<file path="config.mk">
export PLATFORM = asap7
export DESIGN_NAME = midi_uart_rx
export DESIGN_NICKNAME = d
export VERILOG_FILES = /design/src/rtl/midi_uart_rx_pkg.sv /design/src/rtl/midi_uart_rx_sync_ff.sv /design/src/rtl/midi_uart_rx.sv
export SDC_FILE = /design/constraint.sdc
export NUM_CORES = 1
export LEC_CHECK = 0
export ABC_CLOCK_PERIOD_IN_PS = 300
export BUFFER_PORTS_ARGS = -buffer_cell BUFx2_ASAP7_75t_R
export CORE_MARGIN = 1
export CORE_UTILIZATION = 45
export CORNER = BC
export DETAILED_ROUTE_END_ITERATION = 12
export PLACE_DENSITY = 0.68
export RECOVER_POWER = 100
export SLEW_MARGIN = 25
export SYNTH_ARGS = -nofsm -noshare
export SYNTH_HDL_FRONTEND = slang
export SYNTH_SLANG_ARGS = --single-unit
</file>
<file path="constraint.sdc">
# times in ps, capacitances in fF
create_clock -name clk -period 300 [get_ports clk]
set_input_delay 30 -clock clk [delete_from_list [all_inputs] [get_ports clk]]
set_output_delay 30 -clock clk [all_outputs]
set_load 5 [all_outputs]
</file>
<file path="src/rtl/midi_uart_rx_pkg.sv">
// Shared MIDI definitions: line rate, default clock and the receiver state
// encoding (also exported to the parser's debug port).
package midi_uart_rx_pkg;

  localparam int MIDI_BAUD       = 31250;
  localparam int DEF_CLK_FREQ_HZ = 25000000;
  localparam int CNT_W           = 13;

  typedef enum logic [2:0] {
    IDLE      = 3'd0,
    START     = 3'd1,
    DATA      = 3'd2,
    STOP      = 3'd3,
    WAIT_IDLE = 3'd4
  } midi_rx_state_e;

endpackage

</file>
<file path="src/rtl/midi_uart_rx_sync_ff.sv">
// Multi-flop synchroniser for asynchronous single-bit inputs; resets to 1 so
// an idle-high line does not look like an edge when reset is released.
module sync_ff #(
  parameter int STAGES = 2
) (
  input  logic clk,
  input  logic rst_n,
  input  logic d_i,
  output logic q_o
);

  logic [STAGES-1:0] ff_q;

  always_ff @(posedge clk or negedge rst_n) begin
    if (!rst_n) ff_q <= '1;
    else        ff_q <= {ff_q[STAGES-2:0], d_i};
  end

  assign q_o = ff_q[STAGES-1];

endmodule

</file>
<file path="src/rtl/midi_uart_rx.sv">
// MIDI 8N1 serial receiver: mid-bit sampling from a start-edge-aligned
// counter, one-cycle byte/framing strobes, break recovery via WAIT_IDLE.
module midi_uart_rx
  import midi_uart_rx_pkg::*;
#(
  parameter int CLK_FREQ_HZ = DEF_CLK_FREQ_HZ,
  parameter int BAUD        = MIDI_BAUD,
  parameter int SYNC_STAGES = 2
) (
  input  logic       clk,
  input  logic       rst_n,
  input  logic       midi_rx,
  output logic       byte_valid,
  output logic [7:0] byte_data,
  output logic       framing_error,
  output logic       rx_busy
);

  localparam int CPB  = CLK_FREQ_HZ / BAUD;
  localparam int HALF = CPB / 2;
  localparam logic [CNT_W-1:0] CPB_M1  = CNT_W'(CPB - 1);
  localparam logic [CNT_W-1:0] HALF_M1 = CNT_W'(HALF - 1);

  logic rx_s, rx_q;

  sync_ff #(.STAGES(SYNC_STAGES)) u_sync (
    .clk   (clk),
    .rst_n (rst_n),
    .d_i   (midi_rx),
    .q_o   (rx_s)
  );

  midi_rx_state_e   state_q, state_d;
  logic [CNT_W-1:0] cnt_q, cnt_d;
  logic [2:0]       idx_q, idx_d;
  logic [7:0]       shift_q, shift_d;
  logic [7:0]       data_q, data_d;
  logic             valid_q, valid_d;
  logic             ferr_q, ferr_d;

  always_ff @(posedge clk or negedge rst_n) begin
    if (!rst_n) begin
      rx_q    <= 1'b1;
      state_q <= IDLE;
      cnt_q   <= '0;
      idx_q   <= '0;
      shift_q <= '0;
      data_q  <= '0;
      valid_q <= 1'b0;
      ferr_q  <= 1'b0;
    end else begin
      rx_q    <= rx_s;
      state_q <= state_d;
      cnt_q   <= cnt_d;
      idx_q   <= idx_d;
      shift_q <= shift_d;
      data_q  <= data_d;
      valid_q <= valid_d;
      ferr_q  <= ferr_d;
    end
  end

  always_comb begin
    state_d = state_q;
    cnt_d   = cnt_q + CNT_W'(1);
    idx_d   = idx_q;
    shift_d = shift_q;
    data_d  = data_q;
    valid_d = 1'b0;
    ferr_d  = 1'b0;
    unique case (state_q)
      IDLE: begin
        cnt_d = '0;
        if (rx_q && !rx_s) state_d = START;
      end
      START: begin
        if (cnt_q == HALF_M1) begin
          cnt_d = '0;
          idx_d = '0;
          state_d = rx_s ? IDLE : DATA;
        end
      end
      DATA: begin
        if (cnt_q == CPB_M1) begin
          cnt_d   = '0;
          shift_d = {rx_s, shift_q[7:1]};  // LSB arrives first, ends in bit 0
          idx_d   = idx_q + 3'd1;
          if (idx_q == 3'd7) state_d = STOP;
        end
      end
      STOP: begin
        if (cnt_q == CPB_M1) begin
          cnt_d = '0;
          if (rx_s) begin
            data_d  = shift_q;
            valid_d = 1'b1;
            state_d = IDLE;
          end else begin
            ferr_d  = 1'b1;
            state_d = WAIT_IDLE;
          end
        end
      end
      WAIT_IDLE: begin
        // Require a sustained high so a held-low (break) line yields one error.
        if (!rx_s) cnt_d = '0;
        else if (cnt_q == HALF_M1) begin
          cnt_d   = '0;
          state_d = IDLE;
        end
      end
      default: begin
        cnt_d   = '0;
        state_d = IDLE;
      end
    endcase
  end

  assign byte_valid    = valid_q;
  assign byte_data     = data_q;
  assign framing_error = ferr_q;
  assign rx_busy       = (state_q == START) || (state_q == DATA) || (state_q == STOP);

endmodule

</file>
Word-level counts from Yosys, hierarchy flattened
Index checks and enable logic that the tools add are counted.
Word-level totals
  flip-flop bits (word level): 40
  output and inout bits: 11
  input bits: 3
Cells by class
  reduce and logical (&&, ||, !) cells: 11
  eq/ne operators: 14
  multiplexer cells: 22
  add/sub/neg operators: 2
Operators by type and width (number)
  13-bit 2-to-1 mux: 3
  13-bit case mux with 3 select lines: 1
  3-bit 2-to-1 mux: 9
  3-bit case mux with 5 select lines: 1
  13-bit by 1-bit adder with 13-bit output, second input constant: 1
  13-bit by 10-bit == test with 1-bit output, second input constant: 1
  13-bit by 9-bit == test with 1-bit output, second input constant: 1
  2-bit != test, second input constant: 6
  7-bit AND reduction: 1
  3-bit by 2-bit == test with 1-bit output, second input constant: 2
  3-bit == test, second input constant: 2
  1-bit 2-to-1 mux: 6
  3-bit case mux with 2 select lines: 1
  3-bit AND reduction: 2
  3-bit by 1-bit adder with 3-bit output, second input constant: 1
  3-bit by 1-bit == test with 1-bit output, second input constant: 1
  3-bit logical NOT: 1
  1-bit logical OR: 2
  2-bit 2-to-1 mux: 1
  2-bit by 1-bit != test with 1-bit output, second input constant: 1
  2-bit AND reduction: 1
  2-bit nonzero test: 1
  2-bit OR reduction: 1
  1-bit logical AND: 1
  1-bit logical NOT: 1

Longest topological paths before layout
Gate-level depths: netlist of run 1.
  depth after elaboration: 4
  mapped depth: 7
  mapped depth without buffers: 5

Cells and area by module
A second synthesis of run 1 with hierarchy kept.
Unflattened totals
  cell total of the unflattened synthesis: 199
  area, all modules: 29.218 sq um
Modules (own cells, without submodules)
  midi_uart_rx: instances 1, area each 28.271 sq um, seq. area each 14.405 sq um, cells an instance 194
  sync_ff: instances 1, area each 0.948 sq um, seq. area each 0.758 sq um, cells an instance 5

Worst setup path after synthesis of run 1
Ideal clock, no wire load.
  path type: reg-to-reg
  from: reg cnt_q[1]
  to: reg cnt_q[12]
  cell stages (with the launch flop): 6
  buffers on the path: 0
  arrival: 205.7 ps
  clock period less this slack: 220.2 ps
  slack: 79.8 ps
  library setup time: 14.5 ps
  cell sequence: DFFASRHQNx1 > OR5x1 > OR5x1 > OR3x1 > XOR2x2 > AND2x4
Between the ends
  longest elaborated chain between the ends: 4
  elaborated cells between the ends (all ways): 7
  classes of those cells: add/sub: 1; eq/ne: 2; mux: 4
Ends and longest elaborated chain
  start, declared: line midi_uart_rx.sv:34  | logic [CNT_W-1:0] cnt_q, cnt_d;
  start signal, assigned: line midi_uart_rx.sv:54  | cnt_q <= cnt_d;
  13-bit by 1-bit adder with 13-bit output / 13-bit by 9-bit == test with 1-bit output (equally long branches): line midi_uart_rx.sv:65, midi_uart_rx.sv:77, midi_uart_rx.sv:107
  13-bit 2-to-1 mux: line midi_uart_rx.sv:77, midi_uart_rx.sv:107
  13-bit 2-to-1 mux: line midi_uart_rx.sv:106  | if (!rx_s) cnt_d = '0;
  13-bit case mux with 3 select lines *: line midi_uart_rx.sv:71  | unique case (state_q)
  net cnt_d[12]: line midi_uart_rx.sv:34
The timed path passes the listed nets; every way through them passes the cells marked *.
A chain may end at the register's enable or synchronous reset.

Final worst setup path of run 1
  from: reg cnt_q[0]
  to: reg idx_q[1]
Between the ends
  longest elaborated chain between the ends: 3
  elaborated cells between the ends (all ways): 5
  classes of those cells: eq/ne: 4; reduce/logical: 1
Ends and longest elaborated chain
  13-bit by 9-bit == test with 1-bit output / 13-bit by 10-bit == test with 1-bit output (equally long branches): line midi_uart_rx.sv:77, midi_uart_rx.sv:84
  2-bit != test (no source line)
  3-bit AND reduction (no source line) *
  end signal, assigned: line midi_uart_rx.sv:55  | idx_q <= idx_d;
  end, declared: line midi_uart_rx.sv:35  | logic [2:0] idx_q, idx_d;
Every way passes the cells marked *; elsewhere a longest branch is shown, timed or not.

==> run summary, run 1 <==
Wire length per cell after detailed routing - 1.39 um
Combinational family with the most area after synthesis - simple AND/OR/NAND/NOR gates
Outcome - completed
Share of total power in sequential cells - 38.6%
Required time worst endpoint - 336 ps
Vias in the first global route - 1,615
Maximum frequency from static timing analysis - 3.94 GHz
Antenna diodes - 0
Average cell area after synthesis - 0.158 um2
Die Width - 9.92 um
TNS Setup - 0 ps
Vias per inst - 5.90
Pin count of the biggest net entering global routing - 41
Root Buffer Master - BUFx2
CTS HTree Levels - 2
Leakage power - 15.2 nW
Number of instances in the synthesized netlist - 179
Part of the cycle the worst path needs - 84.6%
Synthesized cell area - 28.2 um2
Initial core utilization - 45.7%
Max clock buf depth - 2
Routed Wire Length - 407 um
Die Y-Extent - 9.92 um
Category of the worst setup path launch point - flip-flop
Placeable core region - 61.7 um2
Total via count in the routed design - 1,722
Count of final hold-check violations - 0
Clock period minus final worst setup slack - 254 ps
Clock-pin slew of the registers on the worst-case setup and hold paths - 26 ps
CTS Sinks - 40
GP Congestion - 0.504
First drt pass iteration count - 3
Overall routing resource usage - 5.51%
Number of primary I/O pins - 14
Post-synth ARST share - 100%
NumNets Final - 237
Number of post-CTS setup repair buffers - 0
Clk network pwr share - 24.7%
Number of antenna-violating nets in the routed design - 0
Pint - 0.000273 W
Power per Cell Area - 13,800 mW/mm2
Iteration-0 DRC count of the detailed router - 61
Distinct cells, synth - 33
Switching fraction of total power - 39.7%
Tightest slew margin relative to the limit - 58.4%
Switching power - 0.000179 W
Worst skew pair latency - 39 ps
XOR/XNOR Fraction of Synth Area - 2.84%
Endpoint kind of the worst setup timing path - flip-flop
Share of synthesized cell area in full adder, half adder and majority cells - 0%
Part of the Yosys area used for sequential elements - 53.7%
Row Count - 29
Clk_skew - 3.66 ps
Commonest cells after routing, fill and taps aside - DFFASRHQNx1, TIEHIx1, INVx1, BUFx2, NAND2x1
Worst vdd rail ir drop - 3890 uV
Data arrival time of the critical path - 290 ps
Number of register bits inferred by synthesis - 40
Clock buffer count from CTS - 5
Worst-margin pin slew - 133 ps
Warning count from the yosys run - 1
Area of the die - 98.3 um2
Max-cap violations - 0
Residual overflow from global routing - 0
Number of remaining DRC errors - 0
Final setup vio count - 0
Post-synthesis share of cell area spent on and, or, nand and nor gates - 26.0%
Worst Hold Slack - 10.6 ps
Class of the most critical hold timing path - input pin to flip-flop
Highest fanout seen on the critical path - 11
Clock tree from TritonCTS - built
Complex-gate fraction of the synthesized area - 12.2%
Fraction of final layout cells sized beyond drive strength 1 - 27.8%
Unrepaired setup endpoints after global routing - no
Final max-slew violation count - 0
Dpl hpwl - 295 um
Area growth from synthesis to layout - 16.4%
Count of port buffers added during placement - 13
Fillers - 357
Most used DFF post-synth - DFFASRHQNx1
First-pass GRT wire length - 698 um
Critical path start-end classification - flip-flop to flip-flop
Combinational share of power - 36.8%
kinds of logic (layout without fill, tap and decap cells):
family          Yosys count  after routing
simple gates             76             76
flops                    40             40
compound gates           31             31
buf+inv                  26             42
xor+xnor                  5              5
other cells               1             40
power by group through the flow:
stage          registers, W  clock network, W  logic (W)
6_report           0.000174          0.000112   0.000166
5_1_grt            0.000177          0.000120   0.000173
4_1_cts            0.000174          0.000114   0.000167
3_5_place_dp       0.000179                 0   0.000165
3_3_place_gp       0.000178                 0   0.000165
2_1_floorplan      0.000170                 0   0.000157
critical path, cell delays in order (launching register included):
cell and delay, ps:
DFFASRHQNx1 60, OR4x2 42, OR3x2 29, OR5x1 64, OA211x2 37, OR2x2 16
cell usage after synthesis, types with 2 or more instances:
cell type,count,area [um2]
AOI21x1,7,0.816
AND4x1,4,0.408
OR3x4,2,0.262
OR2x2,5,0.437
AND2x2,12,1.05
OR3x1,5,0.437
AO21x1,3,0.262
INVx1,20,0.875
NOR2x1,3,0.262
NAND2x1,19,1.66
OA21x2,12,1.22
BUFx2,3,0.219
BUFx3,2,0.175
OAI21x1,2,0.233
DFFASRHQNx1,40,15.2
OA211x2,3,0.350
NAND3x1,2,0.321
XOR2x2,4,0.642
NOR3x1,2,0.321
OR5x1,4,0.467
AND3x1,13,1.14
state kept, by name, summed over array words and instances, names as in the netlist:
register,flops
idx_q,3
state_q,3
framing_error,1
shift_q,8
rx_q,1
u_sync.ff_q,2
byte_data,8
byte_valid,1
cnt_q,13
metrics by stage:
step	utilization [%]	instances	total power, W	cell area, um2	setup WS, ps
CTS	53.2	292	0.000455	32.8	45.9
finish	53.2	292	0.000452	32.8	46.1
global placement	51.9	283	0.000343	32.0	52.7
detailed placement	51.9	283	0.000344	32.0	49.9
global route	53.2	292	0.000470	32.8	37.8
floorplan	-	218	0.000327	29.9	79.8
worst paths after layout:
kind | start | end | slack (ps) | depth (start not counted)
setup / recovery | cnt_q[0]$_DFF_PN0_ | idx_q[1]$_DFFE_PN0P_ | 46 | 5
hold / removal | midi_rx | u_sync.ff_q[0]$_DFF_PN1_ | 11 | 3
setup reg to reg | cnt_q[0]$_DFF_PN0_ | idx_q[1]$_DFFE_PN0P_ | 46 | 5
hold reg to reg | u_sync.ff_q[0]$_DFF_PN1_ | u_sync.ff_q[1]$_DFF_PN1_ | 32 | 1
max in group asynchronous | rst_n | rx_q$_DFF_PN1_ | 235 | 1
min in group asynchronous | rst_n | cnt_q[0]$_DFF_PN0_ | 11 | 1
area by class of cell:
class,count,area [um2],share of cell area (%)
Clock buffer,6,0.598,1.82
Clock inverter,1,0.0875,0.266
Inverter,20,0.875,2.66
Multi-Input combinational cell,112,11.6,35.3
Sequential cell,40,15.2,46.2
Tap cell,58,1.69,5.15
Tie cell,40,1.75,5.33
Timing Repair Buffer,15,1.09,3.33
routing by layer:
| layer | GRT usage [%] | wire length [um] |
|---|---|---|
| M2 | 11.8 | 156 |
| M7 | 0 | 0 |
| M4 | 1.86 | 26 |
| M6 | 0 | 0 |
| M5 | 1.86 | 11 |
| M3 | 11.4 | 212 |
timing repair:
action / 4_1_cts / 5_1_grt
hold buffers: 2 / 0
hold endpoints to repair: 1 / 0
resized for setup: 0 / 0
(Power assumes the default switching activity.)
==> run 2, diff against run 1 <==
Settings changed: ABC_CLOCK_PERIOD_IN_PS 300 to 265.
Clock period 300 ps to 265 ps, I/O delays scaled along.
==> run summary, run 2 (synthesized netlist as in run 1, its figures left out) <==
Data arrival time of the critical path - 276 ps (-14 ps)
Placeable core region - 61.7 um2 (unchanged)
Finished Core Util - 53.4% (+0.17 points)
Antenna diodes - 0 (unchanged)
Cell with the largest stage delay on the worst path - DFFASRHQNx1
Number of antenna-violating nets in the routed design - 0 (unchanged)
Residual overflow from global routing - 0 (unchanged)
Count of port buffers added during placement - 13 (unchanged)
Commonest cells after routing, fill and taps aside - DFFASRHQNx1, TIEHIx1, BUFx2
Max clock buf depth - 2 (unchanged)
Total via count in the routed design - 1,712 (-0.58%)
Root Buffer Master - BUFx2
Category of the worst setup path launch point - flip-flop
Vias in the first global route - 1,593 (-1.4%)
Cell type group with the largest total delay on the critical path - simple AND/OR/NAND/NOR gates
Unrepaired setup endpoints after global routing - no
Critical path start-end classification - flip-flop to flip-flop
Clock-pin slew of the registers on the worst-case setup and hold paths - 30 ps (+4 ps)
M4 capacity usage during global routing - 1.86% (unchanged)
Outcome - completed
First drt pass iteration count - 2 (-1)
Clock period minus final worst setup slack - 238 ps (-15.7 ps)
Pin count of the biggest net entering global routing - 41 (unchanged)
Endpoint kind of the worst setup timing path - flip-flop
R2R depth - 5 (unchanged)
Final setup vio count - 0 (unchanged)
Busiest grt layer - M2
Final max-slew violation count - 0 (unchanged)
Worst skew pair latency - 41 ps (+2 ps)
Leakage power - 15.3 nW (+0.61%)
Overall routing resource usage - 5.55% (+0.041 points)
Die Width - 9.92 um (unchanged)
Initial core utilization - 45.7% (unchanged)
Register containing the most flip-flops in the final layout - cnt_q
TNS Setup - 0 ps (unchanged)
Clock buffer count from CTS - 5 (unchanged)
Area of the die - 98.3 um2 (unchanged)
Die Y-Extent - 9.92 um (unchanged)
Tightest slew margin relative to the limit - 58.1% (-0.31 points)
Maximum frequency from static timing analysis - 4.20 GHz (+6.6%)
M2 routing resource usage after global routing - 12.2% (+0.39 points)
Cell count along the critical path - 5 (unchanged)
Fraction of final layout cells sized beyond drive strength 1 - 28.7% (+0.91 points)
Number of primary I/O pins - 14 (unchanged)
GR Util M3 - 11.2% (-0.16 points)
Max FFs per register - 13 (unchanged)
Number of remaining DRC errors - 0 (unchanged)
Part of the cycle the worst path needs - 89.9% (+5.2 points)
Power per Cell Area - 15,300 mW/mm2 (+11%)
Critical path's largest stage delay - 61 ps (-2 ps)
Count of final hold-check violations - 0 (unchanged)
Iteration-0 DRC count of the detailed router - 24 (-61%)
Clk_skew - 4.94 ps (+1.27 ps)
Number of post-CTS setup repair buffers - 0 (unchanged)
Row Count - 29 (unchanged)
Routed Wire Length - 409 um (+0.49%)
Class of the most critical hold timing path - input pin to async pin
Max-cap violations - 0 (unchanged)
Wire length per cell after detailed routing - 1.39 um (-0.53%)
GP Congestion - 0.513 (+1.8%)
List of cells traversed by the critical path - OR4x2, OR3x2, OA211x2, AO21x1, AND2x2
Post-layout power - 0.000504 W (+11%)
Worst-margin pin slew - 134 ps (+1.00 ps)
Buffers plus inverters on the worst setup path - 0 (unchanged)
First-pass GRT wire length - 707 um (+1.3%)
Area growth from synthesis to layout - 16.8%
CTS HTree Levels - 2 (unchanged)
CTS Sinks - 40 (unchanged)
Clock tree from TritonCTS - built
Vias per inst - 5.80 (-1.6%)
Required time worst endpoint - 303 ps (-34 ps)
Highest fanout seen on the critical path - 13 (+2)
NumNets Final - 239 (+0.84%)
Worst vdd rail ir drop - 4540 uV (+17%)
Dpl hpwl - 300 um (+1.8%)
## run 2: cell types whose count changed in the layout (fill, tap and decap cells not counted)
cell,change
INVx4,-1
INVx3,+1
BUFx12,-1
BUFx2,+2
INVx5,+2
## run 2: layout make-up
cell class | count | area (um2)
Inverter | 20 | 0.875
Multi-Input combinational cell | 112 | 11.6
Sequential cell | 40 | 15.2
Tap cell | 58 | 1.69
Fill cell | 335 | 28.8
Timing Repair Buffer | 17 | 1.24
Clock buffer | 5 | 0.365
Clock inverter | 3 | 0.277
Tie cell | 40 | 1.75
## run 2: path summary, 6_finish.rpt
| check | slack, ps | from | endpoint |
|---|---|---|---|
| worst max-delay path | 27 | cnt_q[0]$_DFF_PN0_ | cnt_q[10]$_DFF_PN0_ |
| worst min-delay path | 5 | rst_n | cnt_q[10]$_DFF_PN0_ |
| worst max register to register | 27 | cnt_q[0]$_DFF_PN0_ | cnt_q[10]$_DFF_PN0_ |
| worst min register to register | 32 | u_sync.ff_q[0]$_DFF_PN1_ | u_sync.ff_q[1]$_DFF_PN1_ |
| max in group asynchronous | 203 | rst_n | rx_q$_DFF_PN1_ |
| min in group clk | 6 | midi_rx | u_sync.ff_q[0]$_DFF_PN1_ |
## run 2: repair_timing
action,4_1_cts,5_1_grt
resized for setup,0,0
endpoints found under the setup margin,0,0
hold endpoints to repair,1,0
hold buffers,2,0
## run 2: worst reg2reg max path, stage by stage, from the launching register on
cell and delay (ps):
DFFASRHQNx1 61, OR4x2 43, OR3x2 30, OA211x2 29, AO21x1 41, AND2x2 31
## run 2: layer usage
layer	routed length [um]	vias to the layer above
M7	0	-
M6	0	0
M5	11	0
M4	24	13
M3	206	56
M2	167	971
M1	-	672
## run 2: per-stage QoR
step                      worst slack (ps)  cell area [um2]  hold slack, ps  instances
after floorplan                       44.8             29.9           0.708        218
after global placement                37.4             32.2            27.6        285
after detailed placement              34.8             32.2            27.7        285
after CTS                             28.7             33.0            5.27        295
after global routing                  21.6             33.0            3.98        295
final                                 26.9             33.0            5.47        295
## run 2: report_power, final
part	switching [W]	internal [W]	total, W
Combinational	0.000100	0.0000871	0.000187
Clock	0.0000843	0.0000347	0.000119
Sequential	0.0000296	0.000168	0.000198
Total	0.000214	0.000290	0.000504
